==> config.mk <==
export PLATFORM = asap7
export DESIGN_NAME = hyperbus_wb
export DESIGN_NICKNAME = d
export VERILOG_FILES = /design/src/rtl/hyperbus_wb.sv
export SDC_FILE = /design/constraint.sdc
export NUM_CORES = 1
export LEC_CHECK = 0
export CAP_MARGIN = 20
export CORE_MARGIN = 1
export CORE_UTILIZATION = 40
export CORNER = BC
export DETAILED_ROUTE_END_ITERATION = 16
export DONT_BUFFER_PORTS = 1
export SYNTH_ARGS = -nofsm -noshare
export SYNTH_HDL_FRONTEND = slang
export SYNTH_SLANG_ARGS = --single-unit
==> constraint.sdc <==
# times in ps, capacitances in fF
create_clock -name clk -period 320 [get_ports clk]
set_clock_uncertainty 10 [all_clocks]
set_input_delay 64 -clock clk [delete_from_list [all_inputs] [get_ports clk]]
set_output_delay 64 -clock clk [all_outputs]
set_load 2 [all_outputs]
==> src/rtl/hyperbus_wb.sv <==
// hyperbus_wb: Wishbone slave bridging 32-bit accesses onto a 16-bit
// HyperBus controller request interface.
//
// Each Wishbone access is latched in IDLE and split into two 16-bit words,
// low half first.
//
// Ports:
//   clk, rst            rising-edge clock, asynchronous active-high reset
//   wb_*_i / wb_*_o     Wishbone slave: adr, dat, sel, we, cyc, stb, ack, err
//   hb_adr_o            16-bit word address, held from latch until IDLE
//   hb_reg_space_o      latched wb_adr_i[31]
//   hb_wrq_o, hb_rrq_o  write / read request, high only while words are due
//   hb_dat_o, hb_mask_o write word and RWDS byte mask (1 = byte masked)
//   hb_dat_i, hb_valid_i read word, qualified by hb_valid_i
//   hb_ready_i          write word consumed
//   dbg_state_o         current FSM state encoding
//
// Handshake: a write word is transferred on every rising edge where
// hb_wrq_o and hb_ready_i are both 1. A read word is transferred on every
// rising edge where hb_rrq_o and hb_valid_i are both 1. Neither side may
// retract a word once offered, and strobes outside those states are ignored.
module hyperbus_wb #(
  parameter int ADDR_LENGTH   = 32,
  parameter int TIMEOUT_COUNT = 255
) (
  input  logic                   clk,
  input  logic                   rst,
  input  logic [31:0]            wb_adr_i,
  input  logic [31:0]            wb_dat_i,
  output logic [31:0]            wb_dat_o,
  input  logic [3:0]             wb_sel_i,
  input  logic                   wb_we_i,
  input  logic                   wb_cyc_i,
  input  logic                   wb_stb_i,
  output logic                   wb_ack_o,
  output logic                   wb_err_o,
  output logic [ADDR_LENGTH-1:0] hb_adr_o,
  output logic [15:0]            hb_dat_o,
  output logic [1:0]             hb_mask_o,
  input  logic [15:0]            hb_dat_i,
  input  logic                   hb_valid_i,
  input  logic                   hb_ready_i,
  output logic                   hb_reg_space_o,
  output logic                   hb_wrq_o,
  output logic                   hb_rrq_o,
  output logic [2:0]             dbg_state_o
);

  localparam int CW = $clog2(TIMEOUT_COUNT + 1);

  typedef enum logic [2:0] {
    IDLE = 3'd0,
    WR0  = 3'd1,
    WR1  = 3'd2,
    RD0  = 3'd3,
    RD1  = 3'd4,
    ACK  = 3'd5,
    ERR  = 3'd6
  } state_t;

  state_t                 state_q, state_d;
  logic [ADDR_LENGTH-1:0] hadr_q, hadr_d;
  logic                   reg_q, reg_d;
  logic [31:0]            dat_q, dat_d;
  logic [3:0]             sel_q, sel_d;
  logic [31:0]            rdat_q, rdat_d;
  logic [CW-1:0]          cnt_q, cnt_d;
  logic                   abort_q, abort_d;
  logic                   busy;
  logic                   expired;

  // Byte address bit 0 has no meaning for a 16-bit word address.
  logic unused_adr0;
  assign unused_adr0 = wb_adr_i[0];

  assign busy = (state_q == WR0) || (state_q == WR1) ||
                (state_q == RD0) || (state_q == RD1);
  // The counter saturates at TIMEOUT_COUNT, so ">=" still catches expiry
  // when a handshake won the race on the expiring cycle.
  assign expired = (cnt_q >= CW'(TIMEOUT_COUNT - 1));

  always_comb begin
    state_d  = state_q;
    hadr_d   = hadr_q;
    reg_d    = reg_q;
    dat_d    = dat_q;
    sel_d    = sel_q;
    rdat_d   = rdat_q;
    cnt_d    = cnt_q;
    abort_d  = abort_q;
    hb_wrq_o  = 1'b0;
    hb_rrq_o  = 1'b0;
    hb_dat_o  = 16'h0000;
    hb_mask_o = 2'b11;
    wb_ack_o  = 1'b0;
    wb_err_o  = 1'b0;

    if (busy) begin
      cnt_d = (cnt_q == CW'(TIMEOUT_COUNT)) ? cnt_q : cnt_q + CW'(1);
      // A master that walked away still lets the burst finish, but must
      // not see a stray ack/err belonging to the abandoned cycle.
      if (!wb_cyc_i) abort_d = 1'b1;
    end

    case (state_q)
      IDLE: begin
        if (wb_cyc_i && wb_stb_i) begin
          hadr_d  = ADDR_LENGTH'({1'b0, wb_adr_i[30:1]});
          reg_d   = wb_adr_i[31];
          dat_d   = wb_dat_i;
          sel_d   = wb_sel_i;
          cnt_d   = '0;
          abort_d = 1'b0;
          state_d = wb_we_i ? WR0 : RD0;
        end
      end
      WR0: begin
        hb_wrq_o  = 1'b1;
        hb_dat_o  = dat_q[15:0];
        hb_mask_o = ~sel_q[1:0];
        if (hb_ready_i)   state_d = WR1;
        else if (expired) state_d = ERR;
      end
      WR1: begin
        hb_wrq_o  = 1'b1;
        hb_dat_o  = dat_q[31:16];
        hb_mask_o = ~sel_q[3:2];
        if (hb_ready_i)   state_d = ACK;
        else if (expired) state_d = ERR;
      end
      RD0: begin
        hb_rrq_o = 1'b1;
        if (hb_valid_i) begin
          rdat_d[15:0] = hb_dat_i;
          state_d      = RD1;
        end else if (expired) begin
          state_d = ERR;
        end
      end
      RD1: begin
        hb_rrq_o = 1'b1;
        if (hb_valid_i) begin
          rdat_d[31:16] = hb_dat_i;
          state_d       = ACK;
        end else if (expired) begin
          state_d = ERR;
        end
      end
      ACK: begin
        wb_ack_o = !abort_q;
        state_d  = IDLE;
      end
      ERR: begin
        wb_err_o = !abort_q;
        state_d  = IDLE;
      end
      default: state_d = IDLE;
    endcase
  end

  always_ff @(posedge clk or posedge rst) begin
    if (rst) begin
      state_q <= IDLE;
      hadr_q  <= '0;
      reg_q   <= 1'b0;
      dat_q   <= '0;
      sel_q   <= '0;
      rdat_q  <= '0;
      cnt_q   <= '0;
      abort_q <= 1'b0;
    end else begin
      state_q <= state_d;
      hadr_q  <= hadr_d;
      reg_q   <= reg_d;
      dat_q   <= dat_d;
      sel_q   <= sel_d;
      rdat_q  <= rdat_d;
      cnt_q   <= cnt_d;
      abort_q <= abort_d;
    end
  end

  assign wb_dat_o       = rdat_q;
  assign hb_adr_o       = hadr_q;
  assign hb_reg_space_o = reg_q;
  assign dbg_state_o    = state_q;

endmodule

; ---- Word-level counts from Yosys, hierarchy flattened
; Cells that the tools add are included.
[classes]
order_cmp = 1
n_bitwise = 2
mux = 22
eq_ne = 8
n_reduce_logical = 11
add_sub_neg = 1
[ops]
columns = operator, n
row1 = $mux 8, 4
row2 = $pmux 16 s2, 1
row3 = $mux 3, 6
row4 = $pmux 3 s5, 1
row5 = $eq 3x3->1 const B, 3
row6 = $add 8x1->8 const B, 1
row7 = $eq 8x8->1 const B, 1
row8 = $ge 8x8->1 const B, 1
row9 = $mux 1, 8
row10 = $eq 3x2->1 const B, 2
row11 = $reduce_and 2->1, 3
row12 = $not 2->2, 2
row13 = $pmux 2 s2, 1
row14 = $reduce_or 2->1, 2
row15 = $eq 3x1->1 const B, 1
row16 = $logic_not 3->1, 1
row17 = $logic_or 1x1->1, 3
row18 = $mux 2, 1
row19 = $ne 2x2->1 const B, 1
row20 = $logic_and 1x1->1, 1
row21 = $logic_not 1->1, 1
[totals]
output_inout_bits = 90
ff_bits = 111

; ---- Depth between registers and ports, before layout
[depth]
depth_word = 7
mapped_depth = 7
mapped_depth_nobuf = 5

; ---- Worst setup path before layout
; OpenSTA, ideal clock, no wires.
[synth_timing]
kind = reg-to-output
startpoint = register state_q[2], in the netlist dbg_state_o[2]
endpoint = output port hb_wrq_o
t_arrival_ps = 155.5
t_required_ps = 246.0
path_slack_ps = 90.5
n_path_buf = 2
stages_incl_launch_ff = 6
path_cell_list = DFFASRHQNx1 > INVx2 > OR3x1 > BUFx6f > BUFx4f > NAND2x1
[synth_via]
elab_chain_len = 3
[synth_rtl]
columns = element, line
row1 = from (decl), 61  ; state_t state_q, state_d;
row2 = from (signal assigned), 172  ; state_q <= state_d;
row3 = $eq 3x1->1 or $eq 3x2->1 (tied branches), 105  ; case (state_q)
row4 = $reduce_or 2->1 (no line) (*), --
row5 = $mux 1 (*), 105
row6 = to (decl), 44  ; output logic hb_wrq_o,
; Mark *: on every way between the ends. The rest lies on a longest branch, timed or not.

; ---- Worst setup path in the final report
[layout_timing]
startpoint = register state_q[2], in the netlist dbg_state_o[2]
endpoint = output port hb_mask_o[1]
[layout_via]
elab_chain_len = 2
[layout_rtl]
columns = element, line
row1 = $eq 3x2->1 or $eq 3x1->1 (tied branches), 105
row2 = $pmux 2 s2 (*), 105
row3 = to (decl), 39  ; output logic [1:0] hb_mask_o,
; Marked as above.

==> flow_summary.toml <==
[clock_network]
clk_pin_slew_ps = 25
cts-buffers-inserted = 9
cts_sinks = 111
cts_tree = "done"
clock_path_buffers = 2
clock_latency_ps = 51
ctsResizeCount = 0
htree_levels = 3
cts-root-buf = "BUFx4"

[setup_path]
crit_arrival_ps = 234
worstPathRequired_ps = 246
crit_cells = 4
crit_start = "dbg_state_o[2]"
cp-start-kind = "flip-flop"
cp_slowest_cell = "DFFASRHQNx1"
worstRegToRegCells = 5
criticalPathCategory = "flip-flop to output pin"
critical_path.max_fanout = 20
slowest_delay_ps = 58
crit_path_cell_trace = "INVx2 > OR3x1 > BUFx3 > OA22x2"
cp-end-kind = "output pin"
crit_buf_inv = 2
rr_startpoint = "dbg_state_o[1]"
cp_top_family = "flip-flops"

[detailed_routing]
drt_iter0_markers = 144
wl_per_cell_um = 2.145
ant_nets = 0
wl_um = 1566
dr.pass1.iters = 4
avgViaCountPerCell = 6.515
route.detailed.drc = 0
vias = 4756

[place]
hpwl_um = 1155
gp_congestion = 0.5599
dp_slack_ps = 66.74
io_buffers = 0
placed_area_um2 = 82.61

[global_routing]
grt.overflow.total = 0
grt.total_usage_pct = 7.615
grt_pass1_wl_um = 2411
grt_max_degree = 43
grt_pass1_vias = 4493

[sta]
tightest_slew_ps = 138.2
min_period_ps = 307.7
min_period_over_period_pct = 96.14
tns_ps = 0
slew_headroom_pct = 56.81
setup_slack_ps = 12.35
worst_hold_slack_ps = 3.103
drv_slew = 0
fmax_ghz = 3.250
grt_setup_unrepaired = "false"
hold_violations = 0
setup_viol = 0

[synthesis]
ys_ff_latch = 111
synthCells = 493
yosysTopAreaCellShare_pct = 55.16
ys_seq_area_share_pct = 55.16
synthTopCellsByCount = "DFFASRHQNx1 (111), OA21x2 (101), NAND2x1 (74)"
yosys-top-cells-area = "DFFASRHQNx1 (55%), OA21x2 (14%), NAND2x1 (8.5%), INVx1 (3.9%), OR2x2 (3.9%)"
avgSynthCellArea_um2 = 0.1547
async_reset_ff_share_pct = 100.0
synth_area_um2 = 76.28
ys_warn_count = 1
synth_top_cell_by_area = "DFFASRHQNx1"
yosysMostFrequentCell = "DFFASRHQNx1"
synth.distinct_cells = 34
synth_ff_type = "DFFASRHQNx1"

[final_layout]
num_antenna_cells = 0
synthToLayoutAreaGrowth_pct = 13.23
finalInstanceArea_um2 = 86.37
drive_gt1_share_pct = 33.97
multi_input_area_um2 = 28.17
fin_nets = 716
fill_cells = 958
seqCellArea_um2 = 42.08

[power]
power.density_mw_per_mm2 = 28570
power_mw = 2.468
internal_power_mw = 1.534
p_switching_mw = 0.9343
swShare_pct = 37.86
p_comb_share_pct = 44.0
ir_drop_uv = 5306
p_leak_nw = 40.36
pwr-share-seq_pct = 44.2
clockPowerShare_pct = 11.7

[die]
start_util_pct = 41.04
die_height_um = 15.81
die_width_um = 15.81
die_area_um2 = 249.9
core_um2 = 185.9
pin_count = 181
rows = 50

[status]
status = "complete, no violations"

[min_path]
hold_path_depth = 1
worst_hold_path_type = "input port to flip-flop"
worstHoldStart = "wb_sel_i[0]"

[flow_run]
max_cap_violations = 0
worst paths after layout:
kind	endpoint	slack, ps
min in group asynchronous	wb_dat_o[24]	19
max in group asynchronous	dat_q[18]	207
max reg2reg	hb_adr_o[26]	69
min reg2reg	cnt_q[7]	33
max	hb_mask_o[1]	12
min	sel_q[0]	3
per-stage QoR:
step	util, %	cells
final	46.46	730
after global routing	46.46	730
after CTS	45.38	703
after detailed placement	44.44	687
after global placement	44.44	687
after floorplan	-	604
registers in the layout, summed over array words and instances (netlist names):
| register | flops |
|---|---|
| sel_q | 4 |
| dat_q | 32 |
| hb_reg_space_o | 1 |
| cnt_q | 8 |
| wb_dat_o | 32 |
| hb_adr_o | 30 |
| dbg_state_o | 3 |
| abort_q | 1 |
routing by layer:
layer	GRT usage, %	vias up	wire length, um
M7	0	-	0
M6	0	0	0
M5	4.164	0	141
M4	4.882	114	209
M3	12.99	298	655
M2	16.15	2624	560
M1	-	1720	-
timing repair:
item / in CTS / in global routing
hold endpoints to repair: 0 / 26
setup endpoints to repair: 0 / 2
setup buffers: 0 / 3
hold buffers: 0 / 24
kinds of logic (layout without fill, tap and decap cells):
logic type / count (synthesis) / count (layout) / share of synthesized area (%)
simple gates: 140 / 140 / 16.70
flops: 111 / 111 / 55.16
compound gates: 137 / 137 / 19.76
buf+inv: 101 / 127 / 7.798
other cells: 2 / 113 / 0.1147
xor+xnor: 2 / 2 / 0.4587
power groups by stage:
stage	Clock [mW]	Combinational (mW)	Sequential, mW
after global placement	0	1.06	1.11
final	0.289	1.09	1.09
after floorplan	0	1.01	1.09
after CTS	0.295	1.08	1.10
after detailed placement	0	1.07	1.11
after global routing	0.312	1.14	1.11
area by class of cell:
class	instances	share of cell area, %
Clock buffer	11	1.469
Clock inverter	5	0.5571
Inverter	71	3.697
Multi-Input combinational cell	279	32.61
Sequential cell	111	48.72
Tap cell	100	3.376
Tie cell	113	5.722
Timing Repair Buffer	40	3.849
layout by cell type (no fill, tap or decap), drive strengths merged:
cell type	n
AND2	4
NOR2	2
AO32	2
DFFASRHQN	111
BUF	51
AOI211	1
NAND2	76
TIEHI	111
AND4	2
OAI22	17
INV	76
OR3	11
AND3	7
AO21	3
NAND3	1
XNOR2	2
OA211	2
AO22	1
OA22	3
OR2	34
OAI21	4
OA21	101
TIELO	2
AOI21	3
OR4	3
No activity file was read; power rests on OpenSTA's default activity.
